<file path="src/rtl/matvec_pkg.sv">
// Shared types and sizing for the matrix/vector fetch path in front of mat_vec_mult.
package matvec_pkg;

    localparam int DATA_WIDTH = 8;
    localparam int DEPTH      = 8;
    localparam int LINE_W     = DATA_WIDTH * DEPTH;

    typedef logic [LINE_W-1:0] line_t;

    typedef enum logic [2:0] {
        IDLE,
        CLR,
        REQ,
        DRAIN,
        BSER,
        DONE
    } state_t;

endpackage

</file>
<file path="src/rtl/line_serializer.sv">
// Holds one memory line and plays it out one element per cycle, LSB element first.
module line_serializer
    import matvec_pkg::*;
(
    input  logic                  CLOCK_50,
    input  logic                  rst_n,
    input  logic                  load,
    input  line_t                 line,
    input  logic                  go,
    output logic                  valid,
    output logic [DATA_WIDTH-1:0] data,
    output logic                  last
);

    localparam int IDX_W = (DEPTH > 1) ? $clog2(DEPTH) : 1;

    line_t            shreg;
    logic [IDX_W-1:0] idx;
    logic             active;

    // Loading and emitting are separate so the line can be captured well before playback.
    always_ff @(posedge CLOCK_50 or negedge rst_n) begin
        if (!rst_n) begin
            shreg  <= '0;
            idx    <= '0;
            active <= 1'b0;
        end else begin
            if (load) begin
                shreg <= line;
            end
            if (go) begin
                active <= 1'b1;
                idx    <= '0;
            end else if (active) begin
                shreg <= shreg >> DATA_WIDTH;
                idx   <= idx + IDX_W'(1);
                if (idx == IDX_W'(DEPTH - 1)) begin
                    active <= 1'b0;
                end
            end
        end
    end

    assign valid = active;
    assign data  = active ? shreg[DATA_WIDTH-1:0] : '0;
    assign last  = active && (idx == IDX_W'(DEPTH - 1));

endmodule

</file>
<file path="src/rtl/matvec_loader.sv">
// Fetches DEPTH matrix rows plus one vector line over Avalon-MM and feeds the A/B FIFOs.
module matvec_loader
    import matvec_pkg::*;
#(
    parameter int MAX_OUTSTANDING = 4
)
(
    input  logic                  CLOCK_50,
    input  logic                  rst_n,
    input  logic                  start,
    input  logic [31:0]           base_addr,
    output logic [31:0]           address,
    output logic                  read,
    input  logic [LINE_W-1:0]     readdata,
    input  logic                  readdatavalid,
    input  logic                  waitrequest,
    output logic                  clr,
    output logic                  a_wren,
    output logic [LINE_W-1:0]     a_row,
    output logic                  b_wren,
    output logic [DATA_WIDTH-1:0] b_data,
    output logic                  busy,
    output logic                  done,
    output logic                  err
);

    localparam int CNT_W = $clog2(DEPTH + 2);
    localparam int OUT_W = 4;

    state_t           state;
    logic [31:0]      base;
    logic [CNT_W-1:0] req_cnt;
    logic [CNT_W-1:0] resp_cnt;
    logic [OUT_W-1:0] outstanding;

    logic                  accept;
    logic                  beat;
    logic                  b_capture;
    logic                  ser_go;
    logic                  ser_valid;
    logic                  ser_last;
    logic [DATA_WIDTH-1:0] ser_data;

    // read depends only on registered state, so it cannot drop while the slave stalls.
    assign read    = (state == REQ) && (req_cnt <= CNT_W'(DEPTH))
                     && (outstanding < OUT_W'(MAX_OUTSTANDING));
    assign address = read ? base + 32'(req_cnt) : '0;
    assign accept  = read && !waitrequest;

    assign beat      = readdatavalid && ((state == REQ) || (state == DRAIN))
                       && (outstanding != '0);
    assign a_wren    = beat && (resp_cnt < CNT_W'(DEPTH));
    assign a_row     = a_wren ? readdata : '0;
    assign b_capture = beat && (resp_cnt == CNT_W'(DEPTH));
    assign ser_go    = (state == DRAIN) && (resp_cnt == CNT_W'(DEPTH + 1))
                       && (outstanding == '0);

    assign clr    = (state == CLR);
    assign busy   = (state != IDLE) && (state != DONE);
    assign done   = (state == DONE);
    assign b_wren = ser_valid;
    assign b_data = ser_data;

    // Counters update before the state case so an accepted start's clear takes priority.
    always_ff @(posedge CLOCK_50 or negedge rst_n) begin
        if (!rst_n) begin
            state       <= IDLE;
            base        <= '0;
            req_cnt     <= '0;
            resp_cnt    <= '0;
            outstanding <= '0;
            err         <= 1'b0;
        end else begin
            if (readdatavalid && !beat) begin
                err <= 1'b1;
            end
            if (accept) begin
                req_cnt <= req_cnt + CNT_W'(1);
            end
            if (beat) begin
                resp_cnt <= resp_cnt + CNT_W'(1);
            end
            case ({accept, beat})
                2'b10:   outstanding <= outstanding + OUT_W'(1);
                2'b01:   outstanding <= outstanding - OUT_W'(1);
                default: outstanding <= outstanding;
            endcase

            case (state)
                IDLE, DONE: begin
                    if (start) begin
                        base        <= base_addr;
                        err         <= 1'b0;
                        req_cnt     <= '0;
                        resp_cnt    <= '0;
                        outstanding <= '0;
                        state       <= CLR;
                    end
                end
                CLR: begin
                    state <= REQ;
                end
                REQ: begin
                    if (accept && (req_cnt == CNT_W'(DEPTH))) begin
                        state <= DRAIN;
                    end
                end
                DRAIN: begin
                    if (ser_go) begin
                        state <= BSER;
                    end
                end
                BSER: begin
                    if (ser_last) begin
                        state <= DONE;
                    end
                end
                default: begin
                    state <= IDLE;
                end
            endcase
        end
    end

    line_serializer u_ser (
        .CLOCK_50 (CLOCK_50),
        .rst_n    (rst_n),
        .load     (b_capture),
        .line     (readdata),
        .go       (ser_go),
        .valid    (ser_valid),
        .data     (ser_data),
        .last     (ser_last)
    );

endmodule

</file>
<file path="config.mk">
export PLATFORM = ihp-sg13g2
export DESIGN_NAME = matvec_loader
export DESIGN_NICKNAME = d
export VERILOG_FILES = /design/src/rtl/matvec_pkg.sv /design/src/rtl/line_serializer.sv /design/src/rtl/matvec_loader.sv
export SDC_FILE = /design/constraint.sdc
export NUM_CORES = 1
export LEC_CHECK = 0
export BUFFER_PORTS_ARGS = -buffer_cell sg13g2_buf_1
export CORE_ASPECT_RATIO = 0.9
export CORE_UTILIZATION = 50
export DETAILED_ROUTE_END_ITERATION = 8
export PLACE_DENSITY_LB_ADDON = 0.3
export SLEW_MARGIN = 0
export SYNTH_ARGS = -nofsm -noshare
export SYNTH_HDL_FRONTEND = slang
export SYNTH_HIERARCHICAL = 1
export SYNTH_SLANG_ARGS = --single-unit
</file>
<file path="constraint.sdc">
create_clock -name CLOCK_50 -period 3.05 [get_ports CLOCK_50]
set_input_delay 0.305 -clock CLOCK_50 [delete_from_list [all_inputs] [get_ports CLOCK_50]]
set_output_delay 0.305 -clock CLOCK_50 [all_outputs]
set_load 0.1 [all_outputs]
</file>
<file path="ihp-sg13g2_excerpts/config.mk">
# Excerpt of ihp-sg13g2/config.mk
# A value set with ?= is a default, which the design's own settings replace.
export DONT_USE_CELLS += \
sg13g2_lgcp_1 \
sg13g2_sighold \
sg13g2_slgcp_1 \
sg13g2_dfrbp_2
export IO_PLACER_V ?= Metal2
export IO_PLACER_H ?= Metal3
export CORE_MARGIN ?= 17.5
export PLACE_DENSITY ?= 0.65
export MIN_ROUTING_LAYER    ?= Metal2
export MAX_ROUTING_LAYER    ?= Metal5
</file>
<file path="ihp-sg13g2_excerpts/tech.lef">
# Excerpt of ihp-sg13g2/lef/sg13g2_tech.lef
LAYER Metal2
  TYPE ROUTING ;
  DIRECTION VERTICAL ;
  PITCH 0.48 ;
  WIDTH 0.20 ;
END Metal2
LAYER Metal3
  TYPE ROUTING ;
  DIRECTION HORIZONTAL ;
  PITCH 0.42 ;
  WIDTH 0.20 ;
END Metal3
LAYER Metal4
  TYPE ROUTING ;
  DIRECTION VERTICAL ;
  PITCH 0.48 ;
  WIDTH 0.20 ;
END Metal4
LAYER Metal5
  TYPE ROUTING ;
  DIRECTION HORIZONTAL ;
  PITCH 0.42 ;
  WIDTH 0.20 ;
END Metal5
# Excerpt of ihp-sg13g2/lef/sg13g2_stdcell.lef
SITE CoreSite
  CLASS CORE ;
  SIZE 0.48 BY 3.78 ;
END CoreSite
</file>
<file path="ihp-sg13g2_excerpts/setRC.tcl">
# Excerpt of ihp-sg13g2/setRC.tcl
# kohm/um and pF/um, for estimates until the routed wires are extracted.
set_layer_rc -layer Metal2 -resistance 2.53519E-03 -capacitance 1.69121E-04
set_layer_rc -layer Metal3 -resistance 1.54329E-03 -capacitance 1.82832E-04
set_layer_rc -layer Metal4 -resistance 6.31424E-04 -capacitance 1.66454E-04
set_layer_rc -layer Metal5 -resistance 6.84051E-04 -capacitance 8.57431E-05
set_wire_rc -signal -resistance 2.07259E-03 -capacitance 1.73072E-04
set_wire_rc -clock -resistance 2.48603E-03 -capacitance 1.44812E-04
</file>
<file path="ihp-sg13g2_excerpts/cells.lib">
/* An excerpt, not the whole library; the values are those that the flow read. It holds, for a
   selection of cell families, the type with the most total area after synthesis of the first run.
   It also covers part of the worst setup path after synthesis of the first run. Delay tables are
   given for some arcs of that path, cut to the rows and columns near its slews and loads. Where
   several tables fit an arc's edges, the slowest sets its delay; tables that set no delay on this
   path are left out. Other cells, attributes and tables are omitted. */
/* ihp-sg13g2/lib/sg13g2_stdcell_typ_1p20V_25C.lib */
library (sg13g2_stdcell_typ_1p20V_25C) {
  delay_model : table_lookup;
  capacitive_load_unit (1,pf);
  leakage_power_unit : "1pW";
  time_unit : "1ns";
  voltage_unit : "1V";
  input_threshold_pct_fall : 50;
  input_threshold_pct_rise : 50;
  nom_temperature : 25;
  nom_voltage : 1.2;
  output_threshold_pct_fall : 50;
  output_threshold_pct_rise : 50;
  slew_lower_threshold_pct_fall : 20;
  slew_lower_threshold_pct_rise : 20;
  slew_upper_threshold_pct_fall : 80;
  slew_upper_threshold_pct_rise : 80;
  operating_conditions (sg13g2_stdcell_typ_1p20V_25C) {
    process : 1;
    temperature : 25;
    voltage : 1.2;
  }
  lu_table_template (TIMING_DELAY_7x7ds1) {
    variable_1 : input_net_transition;
    variable_2 : total_output_net_capacitance;
  }
  cell (sg13g2_a21oi_1) {
    area : 9.072;
    cell_leakage_power : 114.477;
    pin (Y) {
      direction : "output";
      function : "!((A1*A2)+B1)";
      max_capacitance : 0.3;
    }
    pin (A1) {
      direction : "input";
      capacitance : 0.00301392;
    }
    pin (A2) {
      direction : "input";
      capacitance : 0.00304949;
    }
    pin (B1) {
      direction : "input";
      capacitance : 0.00287829;
    }
  }
  cell (sg13g2_and2_1) {
    area : 9.072;
    cell_leakage_power : 137.61;
    pin (X) {
      direction : "output";
      function : "(A*B)";
      max_capacitance : 0.3;
    }
    pin (A) {
      direction : "input";
      capacitance : 0.00254256;
    }
    pin (B) {
      direction : "input";
      capacitance : 0.00253612;
    }
  }
  cell (sg13g2_and4_1) {
    area : 14.5152;
    pin (X) {
      direction : "output";
      function : "(A*B*C*D)";
      max_capacitance : 0.3;
      timing () {
        related_pin : "A";
        timing_sense : positive_unate;
        timing_type : combinational;
        cell_rise (TIMING_DELAY_7x7ds1) {
          index_1 ("0.0186, 0.0966");
          index_2 ("0.001, 0.0234");
          values ( \
            "0.113783, 0.19665", \
            "0.14386, 0.227413" \
          );
        }
      }
    }
    pin (A) {
      direction : "input";
      capacitance : 0.00236977;
    }
    pin (B) {
      direction : "input";
      capacitance : 0.00249579;
    }
    pin (C) {
      direction : "input";
      capacitance : 0.00249119;
    }
    pin (D) {
      direction : "input";
      capacitance : 0.00249915;
    }
  }
  cell (sg13g2_dfrbpq_1) {
    area : 48.9888;
    cell_leakage_power : 510.516;
    pin (Q) {
      direction : "output";
      function : "IQ";
      max_capacitance : 0.3;
      timing () {
        related_pin : "CLK";
        timing_sense : non_unate;
        timing_type : rising_edge;
        cell_rise (TIMING_DELAY_7x7ds1) {
          index_1 ("0.0186, 0.0966, 0.174");
          index_2 ("0.001, 0.0234");
          values ( \
            "0.156312, 0.221556", \
            "0.193883, 0.259702", \
            "0.219552, 0.28525" \
          );
        }
      }
    }
    pin (CLK) {
      direction : "input";
      capacitance : 0.00276968;
    }
    pin (D) {
      direction : "input";
      capacitance : 0.00141962;
    }
    pin (RESET_B) {
      direction : "input";
      capacitance : 0.00508666;
    }
    ff (IQ,IQN) {
      clear : "RESET_B'";
      clocked_on : "CLK";
      next_state : "D";
    }
  }
  cell (sg13g2_nand4_1) {
    area : 10.8864;
    pin (Y) {
      direction : "output";
      function : "!(A*B*C*D)";
      max_capacitance : 0.3;
      timing () {
        related_pin : "D";
        timing_sense : negative_unate;
        timing_type : combinational;
        cell_fall (TIMING_DELAY_7x7ds1) {
          index_1 ("0.0186, 0.0966");
          index_2 ("0.001, 0.0234");
          values ( \
            "0.0829563, 0.26089", \
            "0.108794, 0.289985" \
          );
        }
      }
    }
    pin (A) {
      direction : "input";
      capacitance : 0.00287103;
    }
    pin (B) {
      direction : "input";
      capacitance : 0.00301034;
    }
    pin (C) {
      direction : "input";
      capacitance : 0.00302907;
    }
    pin (D) {
      direction : "input";
      capacitance : 0.00299934;
    }
  }
  cell (sg13g2_o21ai_1) {
    area : 9.072;
    pin (Y) {
      direction : "output";
      function : "!((A1+A2)*B1)";
      max_capacitance : 0.3;
      timing () {
        related_pin : "B1";
        timing_sense : negative_unate;
        timing_type : combinational;
        when : "(!A1 * A2)";
        cell_fall (TIMING_DELAY_7x7ds1) {
          index_1 ("0.0186, 0.0966, 0.174");
          index_2 ("0.001, 0.0234, 0.039");
          values ( \
            "0.0305325, 0.125421, 0.189685", \
            "0.0513187, 0.164905, 0.230136", \
            "0.0623565, 0.198658, 0.268314" \
          );
        }
      }
    }
    pin (A1) {
      direction : "input";
      capacitance : 0.00337155;
    }
    pin (A2) {
      direction : "input";
      capacitance : 0.0033406;
    }
    pin (B1) {
      direction : "input";
      capacitance : 0.00320963;
    }
  }
}
</file>
# --- Cells and area after synthesis of the first run, for the excerpt's cell types ---
synth_cell_usage:
  columns: ["lib_cell", "count", "total_area_um2"]
  rows:
  - ["dfrbpq_1", 116, 5682.7]
  - ["a21oi_1", 147, 1333.6]
  - ["and2_1", 76, 689.5]
  - ["o21ai_1", 18, 163.3]
  - ["nand4_1", 12, 130.6]
  - ["and4_1", 4, 58.1]
  - ["types not in the excerpt (27)", 425, 4503.2]
  - ["all cells", 798, 12561.0]

# --- Worst setup path after synthesis of the first run, arc by arc ---
# No wires, ideal clock.
synth_launch:
  path_type: "reg-to-output"
  launch_clock_arrival_ns: 0.0000
synth_arcs:
  columns: ["lib_cell", "pins", "edge_in_out", "in_slew_ns", "fanout", "load_pF", "cell_delay_ns", "out_arrival_ns"]
  rows:
  - ["dfrbpq_1", "CLK -> Q", "rise -> rise", 0.0000, 1, 0.0027, 0.1522, 0.1522]
  - ["buf_2", "A -> X", "rise -> rise", 0.0235, 6, 0.0196, 0.0869, 0.2391]
  - ["and4_1", "A -> X", "rise -> rise", 0.0512, 1, 0.0027, 0.1325, 0.3716]
  - ["buf_2", "A -> X", "rise -> rise", 0.0381, 5, 0.0148, 0.0867, 0.4584]
  - ["nand4_1", "D -> Y", "rise -> fall", 0.0426, 1, 0.0026, 0.1035, 0.5618]
  - ["buf_2", "A -> X", "fall -> fall", 0.0772, 10, 0.0298, 0.1276, 0.6895]
  - ["nor4_1", "A -> Y", "fall -> rise", 0.0585, 1, 0.0033, 0.1562, 0.8457]
  - ["o21ai_1", "B1 -> Y", "rise -> fall", 0.1440, 2, 0.0051, 0.0814, 0.9272]
  - ["or2_1", "B -> X", "fall -> fall", 0.0632, 1, 0.0030, 0.1101, 1.0373]
  - ["a21oi_1", "A2 -> Y", "fall -> rise", 0.0288, 1, 0.1000, 0.6340, 1.6713]
synth_path_end:
  arrival_time_ns: 1.6713
  required_time_ns: 2.7450
  setup_slack_ns: 1.0737

==> flow_summary_export.csv, run 1 <==
group,metric,value,unit
run_status,outcome,"finished with violations",
run_status,failed_checks,"max-fanout violations",
logic_synthesis,ys_ff_latch,116,
finish,area_growth,23.7,%
power_and_ir_drop,pwr-share-seq,0.376,
logic_synthesis,synth_area_leaders,"dfrbpq_1 45%, a21oi_1 11%, and2_1 5.5%",
clock_network,root_buffer,"buf_8",
logic_synthesis,synth_top_cell_area_share,0.452,
power_and_ir_drop,power.switching,3470,uW
floorplan,taps,0,
timing,slew_violations,0,
detailed_routing,drc,0,
timing,slew_headroom,0.781,
power_and_ir_drop,switching_share,0.384,
timing,setup_viol,0,
clock_network,cts_tree,"built",
floorplan,io_pins,212,
power_and_ir_drop,p_comb_frac,0.383,
detailed_routing,finalWirelength,26500,um
floorplan,die_x,202,um
place,gp_congestion,0.571,
logic_synthesis,synth_area,12600,sq um
clock_network,clk_path_buf_depth,3,
timing,drv_fanout,1,
timing,setup_tns,0,ns
logic_synthesis,yosysUniqueCellTypes,33,
finish,drive_above_1_share,0.0868,
floorplan,coreArea,24600,sq um
worst_setup_path,required,2.74,ns
detailed_routing,drtIter0Drc,304,
finish,fin_nets,1186,
floorplan,start_util,0.512,
place,dpl.cell_count,1034,
worst_setup_path,crit_fanout,8,
global_route,grt_usage,0.0955,
global_route,grt_pass1_vias,6418,
power_and_ir_drop,pwr-share-clk,0.241,
logic_synthesis,yosys.area.top_type,"dfrbpq_1",
timing,tightest_slew,0.548,ns
power_and_ir_drop,peakVddDrop,10.7,mV
detailed_routing,drtAntennaViolNets,0,
finish,n_antenna_cell,0,
global_route,antenna_found_initial,0,
timing,rsz0062_at_grt,"false",
timing,fin_worst_skew,0.0266,ns
worst_setup_path,end_kind,"output port",
job,drv_cap,0,
detailed_routing,num_vias,6180,
timing,post-route-period-util,0.873,
floorplan,die_h,185,um
worst_setup_path,timing.critical_path.from_type,"flop",
floorplan,die_area,37500,sq um
global_route,grt_max_degree,17,
detailed_routing,vias_per_cell,5.64,
finish,fin_util,0.633,
timing,hold_viol,0,
logic_synthesis,synth_cells,798,
power_and_ir_drop,internal-power,5560,uW
logic_synthesis,syn_nets,899,
logic_synthesis,yosysWarnings,4,
clock_network,cts_hold_buf,0,
clock_network,clk_pin_slew,0.02,ns
detailed_routing,first_pass_iters,4,
power_and_ir_drop,power_leakage,0.656,uW
clock_network,clkSinkCount,116,
floorplan,num_rows,39,
clock_network,postCtsSetupBuffers,0,
detailed_routing,wl_per_cell,24.2,um
logic_synthesis,yosysSeqAreaShare,0.452,
global_route,grt.overflow.total,0,
worst_hold_path,hp-class,"in2reg",
clock_network,cts-resized-gates,0,
clock_network,clock_latency,0.38,ns
place,hpwl,20900,um
place,port_buffers,211,
clock_network,cts_buffers,49,
timing,fmax,376,MHz
global_route,grt_pass1_wl,41700,um
worst_setup_path,worstPathArrival,2.36,ns
worst_setup_path,path_class,"reg2out",
clock_network,htree_levels,5,
timing,period_needed,2.66,ns
logic_synthesis,syn_avg_cell_area,15.7,sq um
finish,stdcell_count,1095,
power_and_ir_drop,p_per_area,581,nW/um^2
==> layer usage <==
layer   vias to the layer above  global-route usage  routed length [um]
Metal3                       85               0.147               11500
Metal2                     2743               0.248               14700
Metal1                     3352                   -                   -
Metal5                        -                   0                   0
Metal4                        0                   0                 381
==> state kept, by name, indices dropped and copies added, names as in the netlist, 3 cells and up <==
register,flops
outstanding,4
base,32
u_ser/shreg,64
resp_cnt,4
req_cnt,4
u_ser/idx,3
state,3
==> cell families (layout without fill, tap and decap cells) <==
logic type | count (synthesis) | count (layout) | synth area share
and+or+nand+nor | 357 | 357 | 0.254
AOI/OAI and AO/OA | 172 | 172 | 0.126
muxes | 34 | 34 | 0.0491
buffers and inverters | 81 | 378 | 0.0745
xor gates and xnor gates | 38 | 38 | 0.0439
DFF | 116 | 116 | 0.452
==> worst paths after layout <==
path | slack (ns) | to | cells after the start | from
max | 0.39 | a_row[56] | 7 | state[1]
min | 0.11 | base[23] | 3 | base_addr[23]
max reg2reg | 0.95 | u_ser/shreg[48] | 9 | state[1]
min reg2reg | 0.28 | err | 2 | err
max in group asynchronous | 2.00 | base[13] | 4 | rst_n
min in group asynchronous | 0.27 | u_ser/shreg[36] | 1 | rst_n
==> worst max-delay path: stages, from the launching register on <==
cell and delay [ns]:
dfrbpq_1 0.24, nor2b_1 0.21, nand3_1 0.29, nor2_1 0.46
buf_8 0.19, buf_1 0.13, and2_1 0.11, buf_1 0.34
==> Yosys cell counts (all sizes together) <==
| library cell | instances |
|---|---|
| buf | 70 |
| xnor2 | 26 |
| dfrbpq | 116 |
| nand3 | 18 |
| mux2 | 34 |
| and2 | 76 |
| nand4 | 12 |
| or2 | 9 |
| or4 | 1 |
| a21oi | 148 |
| xor2 | 12 |
| a21o | 3 |
| inv | 11 |
| nor3 | 12 |
| nor2b | 58 |
| a22oi | 3 |
| o21ai | 18 |
| nor2 | 107 |
| nor4 | 5 |
| and3 | 4 |
| nand3b | 2 |
| nand2 | 35 |
| or3 | 1 |
| nand2b | 12 |
| and4 | 5 |
==> layout make-up <==
| class | count | area, sq um |
|---|---|---|
| clock buffers | 49 | 1500 |
| clock inverters | 12 | 65.3 |
| fillers | 1314 | 9010 |
| multi-input cells | 601 | 5940 |
| repair buffers | 306 | 2290 |
| flip-flops and latches | 116 | 5680 |
| inverters | 11 | 59.9 |
==> through the flow <==
stage	area [sq um]	hold slack (ns)	total power (uW)	setup WS, ns
after floorplan	12600	0.261	6330	1.07
after global placement	14000	0.274	6810	0.822
after detailed placement	14000	0.276	6870	0.738
after CTS	15500	0.0884	9070	0.335
after global routing	15500	0.0454	9460	0.121
final	15500	0.105	9040	0.388
==> power groups by stage <==
stage	Clock (uW)	Combinational, uW	Sequential (uW)
final	2170	3460	3400
after global routing	2280	3720	3460
after CTS	2180	3490	3400
after detailed placement	0	3460	3410
after global placement	0	3420	3400
after floorplan	0	3060	3280
==> cells in the final DEF (no fill, tap or decap), types with 2 or more instances in the layout <==
cell type / count
or2_1: 9
inv_1: 23
nor2_1: 77
buf_1: 293
nor4_1: 4
nand3_1: 18
a22oi_1: 3
a21o_1: 3
o21ai_1: 18
nand2b_1: 12
nor3_1: 12
buf_16: 16
nand2_1: 35
buf_8: 36
and4_1: 4
buf_2: 10
nand3b_1: 2
and3_1: 4
xor2_1: 12
dfrbpq_1: 116
and2_1: 76
xnor2_1: 26
mux2_1: 34
nor2b_1: 58
nor2_2: 30
nand4_1: 12
a21oi_1: 147
Note: power is estimated with default switching activity, not from simulation.
==> inputs of run 2 (changes only) <==
==> constraint.sdc (replaced) <==
create_clock -name CLOCK_50 -period 3.3 [get_ports CLOCK_50]
set_input_delay 0.33 -clock CLOCK_50 [delete_from_list [all_inputs] [get_ports CLOCK_50]]
set_output_delay 0.33 -clock CLOCK_50 [all_outputs]
set_load 0.1 [all_outputs]
==> run 2 against run 1 <==
  * The flow still finishes with violations (max-fanout violations)
  * First-iteration DRC count shrank 8.6%
  * Worst hold slack gained 0.019 ns
  * Sequential share of layout area grew 0.060 points
  * Worst setup slack gained 0.15 ns
  * Largest cell class unchanged
==> flow_summary_export.csv, run 2 (same netlist as run 1, synthesis figures left out) <==
group,metric,value,unit
worst_setup_path,cpLargestDelayFamily,"simple AND/OR/NAND/NOR gates",
power_and_ir_drop,power_leakage,0.663,uW
detailed_routing,drtIter0Drc,278,
worst_setup_path,timing.critical_path.from_type,"flop",
global_route,antenna_found_initial,0,
floorplan,taps,0,
floorplan,start_util,0.512,
detailed_routing,drc,0,
detailed_routing,drtAntennaViolNets,0,
finish,multi_input_area,5940,sq um
finish,area_growth,23.5,%
finish,stdcell_count,1100,
finish,largest_register_ffs,64,
worst_setup_path,crit_top_cell,"buf_1",
worst_setup_path,required,2.97,ns
finish,n_antenna_cell,0,
detailed_routing,num_vias,6160,
worst_setup_path,critPathMaxStageDelay,0.47,ns
power_and_ir_drop,p_per_area,536,nW/um^2
run_status,failed_checks,"max-fanout violations",
worst_setup_path,path_class,"reg2out",
clock_network,clk_pin_slew,0.03,ns
worst_setup_path,end_kind,"output port",
timing,slew_headroom,0.793,
clock_network,clock_latency,0.37,ns
job,drv_cap,0,
clock_network,cts-resized-gates,0,
finish,largest_register,"u_ser/shreg",
timing,rsz0062_at_grt,"false",
clock_network,postCtsSetupBuffers,0,
timing,period_needed,2.76,ns
timing,slew_violations,0,
timing,holdWs,0.125,ns
worst_setup_path,cpMaxStageDelayCell,"nor2_1",
floorplan,die_area,37500,sq um
floorplan,die_x,202,um
finish,drive_above_1_share,0.0773,
global_route,grt_max_degree,17,
detailed_routing,wl_per_cell,24.1,um
detailed_routing,vias_per_cell,5.60,
global_route,grt_pass1_vias,6409,
finish,layout_commonest_cell,"buf_1",
finish,final_cell_mix,"308 x buf_1, 147 x a21oi_1, 116 x dfrbpq_1",
worst_hold_path,hp-class,"in2reg",
floorplan,num_rows,39,
worst_setup_path,crit_fanout,8,
clock_network,cts_buffers,49,
detailed_routing,first_pass_iters,4,
finish,fin_nets,1191,
place,dpl.cell_count,1039,
timing,post-route-period-util,0.837,
clock_network,clkSinkCount,116,
clock_network,cts_tree,"built",
timing,fin_worst_skew,0.0128,ns
global_route,grt_pass1_wl,41800,um
finish,reg.largest.list,"u_ser/shreg x64, base x32",
timing,setup_tns,0,ns
worst_setup_path,worstPathCellList,"nor2b_1, nand3_1, nor2_1, buf_2, buf_1, and2_1, buf_1",
worst_setup_path,worstPathArrival,2.43,ns
global_route,grt_usage,0.0955,
floorplan,die_h,185,um
clock_network,root_buffer,"buf_8",
global_route,grt.overflow.total,0,
clock_network,cts_hold_buf,0,
timing,hold_viol,0,
finish,fillCellCount,1290,
power_and_ir_drop,peakVddDrop,8.92,mV
floorplan,io_pins,212,
timing,fmax,362,MHz
place,port_buffers,211,
worst_setup_path,critPathBufInv,3,
timing,tightest_slew,0.519,ns
place,placed_area,13900,sq um
timing,setup_viol,0,
place,hpwl,20900,um
finish,fin_area,15500,sq um
timing,drv_fanout,1,
floorplan,coreArea,24600,sq um
clock_network,clk_path_buf_depth,3,
clock_network,htree_levels,5,
place,gp_congestion,0.580,
finish,seqCellArea,5680,sq um
finish,fin_util,0.632,
run_status,outcome,"finished with violations",
detailed_routing,finalWirelength,26500,um
## run 2: cell count changes in the layout (fill, tap and decap cells not counted), sizes merged
cell,before,now
buf,355,360
## run 2: worst paths after layout
path / to / start / cells past startpoint / slack (ns)
setup / recovery: a_row[61] / state[1] / 7 / 0.54
hold / removal: base[23] / base_addr[23] / 3 / 0.12
setup reg to reg: u_ser/shreg[51] / state[1] / 8 / 1.25
hold reg to reg: err / err / 2 / 0.28
max in group asynchronous: base[7] / rst_n / 4 / 2.26
min in group asynchronous: u_ser/shreg[43] / rst_n / 1 / 0.34
## run 2: final cells by class
type,count,share of cell area
inverter,11,0.00386
clock buffer,49,0.0969
sequential,116,0.366
multi-input combinational,601,0.383
clock inverter,12,0.00421
timing repair buffer,311,0.146
## run 2: through the flow
step | power, uW | setup slack (ns)
floorplan | 5850 | 1.30
global placement | 6270 | 1.02
detailed placement | 6320 | 0.885
CTS | 8360 | 0.474
global route | 8720 | 0.249
finish | 8320 | 0.537
## run 2: power by group
| group | internal (uW) | switching (uW) |
|---|---|---|
| logic | 885 | 2290 |
| registers | 2790 | 348 |
| clock network | 1440 | 566 |
| total | 5120 | 3200 |
## run 2: metal layers
metal	up-vias	part of all wire	track usage	wire length, um
Metal1	3345	-	-	-
Metal3	57	0.44	0.149	11600
Metal2	2758	0.55	0.246	14600
Metal5	-	0	0	0
Metal4	0	0.015	0	400
## run 2: worst register-to-register path: stages, from the launching register on
cell	delay, ns
dfrbpq_1	0.25
nor2b_1	0.20
nand3_1	0.29
nor3_1	0.50
buf_1	0.26
buf_1	0.19
nor2b_1	0.06
a21oi_1	0.08
a21oi_1	0.08
==> inputs of run 3 (changes only) <==
--- a/config.mk
+++ b/config.mk
@@ -7,7 +7,7 @@
 export LEC_CHECK = 0
 export BUFFER_PORTS_ARGS = -buffer_cell sg13g2_buf_1
 export CORE_ASPECT_RATIO = 0.9
-export CORE_UTILIZATION = 50
+export CORE_UTILIZATION = 49
 export DETAILED_ROUTE_END_ITERATION = 8
 export PLACE_DENSITY_LB_ADDON = 0.3
 export SLEW_MARGIN = 0
==> constraint.sdc (replaced) <==
create_clock -name CLOCK_50 -period 2.35 [get_ports CLOCK_50]
set_input_delay 0.235 -clock CLOCK_50 [delete_from_list [all_inputs] [get_ports CLOCK_50]]
set_output_delay 0.235 -clock CLOCK_50 [all_outputs]
set_load 0.1 [all_outputs]
==> run 3 against run 2 <==
  * The run still ends with max-fanout violations unresolved
  * Non-clock buffer count grew 6
  * Register-to-register slack lost 0.70 ns
  * Clock power grew 40%
  * Flip-flop and latch count is the same
  * Die area grew 1.7%
  * Largest power group unchanged
  * Critical endpoint is now address[27]
  * Final cell count grew 0.55%
  * Worst setup slack lost 0.36 ns
==> flow_summary_export.csv, run 3 (same netlist as run 1, synthesis figures left out) <==
group,metric,value,unit
run_status,outcome,"finished with violations",
run_status,failed_checks,"max-fanout violations",
floorplan,io_pins,212,
global_route,grt_pass1_vias,6473,
finish,stdcell_count,1106,
worst_hold_path,hp-class,"in2reg",
worst_setup_path,timing.critical_path.from_type,"flop",
floorplan,die_h,187,um
worst_setup_path,critPathBufInv,2,
worst_setup_path,worstPathArrival,1.94,ns
finish,n_antenna_cell,0,
floorplan,taps,0,
worst_setup_path,cpMaxStageDelayCell,"buf_1",
clock_network,clk_path_buf_depth,3,
finish,fin_util,0.649,
worst_setup_path,worstPathCellList,"a22oi_1, o21ai_1, and3_1, buf_1, o21ai_1, xor2_1, nor2_1, buf_1",
power_and_ir_drop,p_per_area,737,nW/um^2
finish,seqCellArea,5680,sq um
finish,fillCellCount,1243,
global_route,grt_max_degree,17,
finish,final_cell_mix,"227 x buf_1, 147 x a21oi_1, 116 x dfrbpq_1",
timing,fin_worst_skew,0.00772,ns
power_and_ir_drop,peakVddDrop,11.2,mV
detailed_routing,drc,0,
finish,area_growth,28.4,%
job,drv_cap,0,
place,port_buffers,211,
detailed_routing,drtAntennaViolNets,0,
finish,reg.largest.list,"u_ser/shreg x64, base x32",
global_route,grt_usage,0.0937,
worst_setup_path,required,2.12,ns
finish,largest_register_ffs,64,
detailed_routing,vias_per_cell,5.58,
detailed_routing,finalWirelength,26300,um
worst_setup_path,end_kind,"output port",
timing,period_needed,2.17,ns
timing,hold_viol,0,
worst_setup_path,path_class,"reg2out",
worst_setup_path,r2r_setup_slack,0.55,ns
detailed_routing,num_vias,6172,
power_and_ir_drop,power_leakage,0.665,uW
finish,drive_above_1_share,0.156,
finish,layout_commonest_cell,"buf_1",
place,dpl.cell_count,1043,
timing,slew_headroom,0.826,
finish,fin_nets,1197,
timing,slew_violations,0,
global_route,grt_pass1_wl,41800,um
floorplan,die_x,204,um
timing,fmax,460,MHz
clock_network,htree_levels,5,
finish,largest_register,"u_ser/shreg",
detailed_routing,drtIter0Drc,277,
detailed_routing,first_pass_iters,4,
finish,multi_input_area,5940,sq um
clock_network,cts_buffers,49,
worst_setup_path,critPathMaxStageDelay,0.35,ns
clock_network,root_buffer,"buf_8",
floorplan,start_util,0.506,
clock_network,clkSinkCount,116,
floorplan,die_area,38100,sq um
place,hpwl,21100,um
floorplan,coreArea,24800,sq um
timing,post-route-period-util,0.925,
global_route,antenna_found_initial,0,
timing,drv_fanout,1,
place,gp_congestion,0.581,
clock_network,cts_tree,"built",
detailed_routing,wl_per_cell,23.8,um
timing,tightest_slew,0.437,ns
floorplan,num_rows,39,
worst_setup_path,crit_fanout,8,
clock_network,clk_pin_slew,0.02,ns
clock_network,clock_latency,0.36,ns
worst_setup_path,cpLargestDelayFamily,"buffers and inverters",
timing,setup_viol,0,
global_route,grt.overflow.total,0,
[run 3: cell count changes in the layout (fill, tap and decap cells not counted)]
cell,delta
buf_4,+54
buf_8,+8
buf_1,-81
buf_2,+25
[run 3: path summary, 6_finish.rpt]
path | to | startpoint | cells past startpoint
hold reg to reg | u_ser/shreg[19] | u_ser/shreg[27] | 2
max in group asynchronous | base[10] | rst_n | 4
setup reg to reg | u_ser/shreg[6] | state[1] | 10
min in group asynchronous | u_ser/shreg[43] | rst_n | 1
hold / removal | base[23] | base_addr[23] | 3
setup / recovery | address[27] | req_cnt[1] | 8
[run 3: what timing repair did]
item / in CTS / in global routing
cloned: 0 / 0
setup buffers: 0 / 2
pin swaps: 0 / 3
setup endpoints to repair: 9 / 23
hold buffers: 0 / 0
gates resized for setup: 9 / 12
endpoints found under the hold margin: 0 / 0
[run 3: per-layer routing]
layer,GRT usage,vias up,routed length [um]
Metal4,0,2,463
Metal5,0,-,12
Metal1,-,3363,-
Metal3,0.151,82,11800
Metal2,0.233,2725,14000
[run 3: final cells by class]
type                            instances  area share
Clock buffer                           49      0.0933
Clock inverter                         12     0.00405
Inverter                               11     0.00371
Multi-Input combinational cell        601       0.368
Sequential cell                       116       0.352
Timing Repair Buffer                  317       0.178
[run 3: worst min-delay path: stages]
cell     delay (ns)
buf_1          0.06
nand2_1        0.03
o21ai_1        0.05
[run 3: power by group]
part | internal (uW) | switching [uW]
clock | 2030 | 778
combinational | 1460 | 3210
sequential | 3920 | 494
total | 7410 | 4480
[run 3: through the flow]
step / hold slack [ns] / setup slack (ns) / TNS [ns] / total power, uW / cell area (sq um)
floorplan: 0.261 / 0.444 / 0 / 8220 / 12600
global placement: 0.277 / 0.392 / 0 / 9020 / 14500
detailed placement: 0.284 / 0.348 / 0 / 9070 / 14500
CTS: 0.0395 / 0.000357 / 0 / 11900 / 16100
global route: 0.0372 / -0.0130 / -0.0130 / 12500 / 16100
finish: 0.0572 / 0.176 / 0 / 11900 / 16100
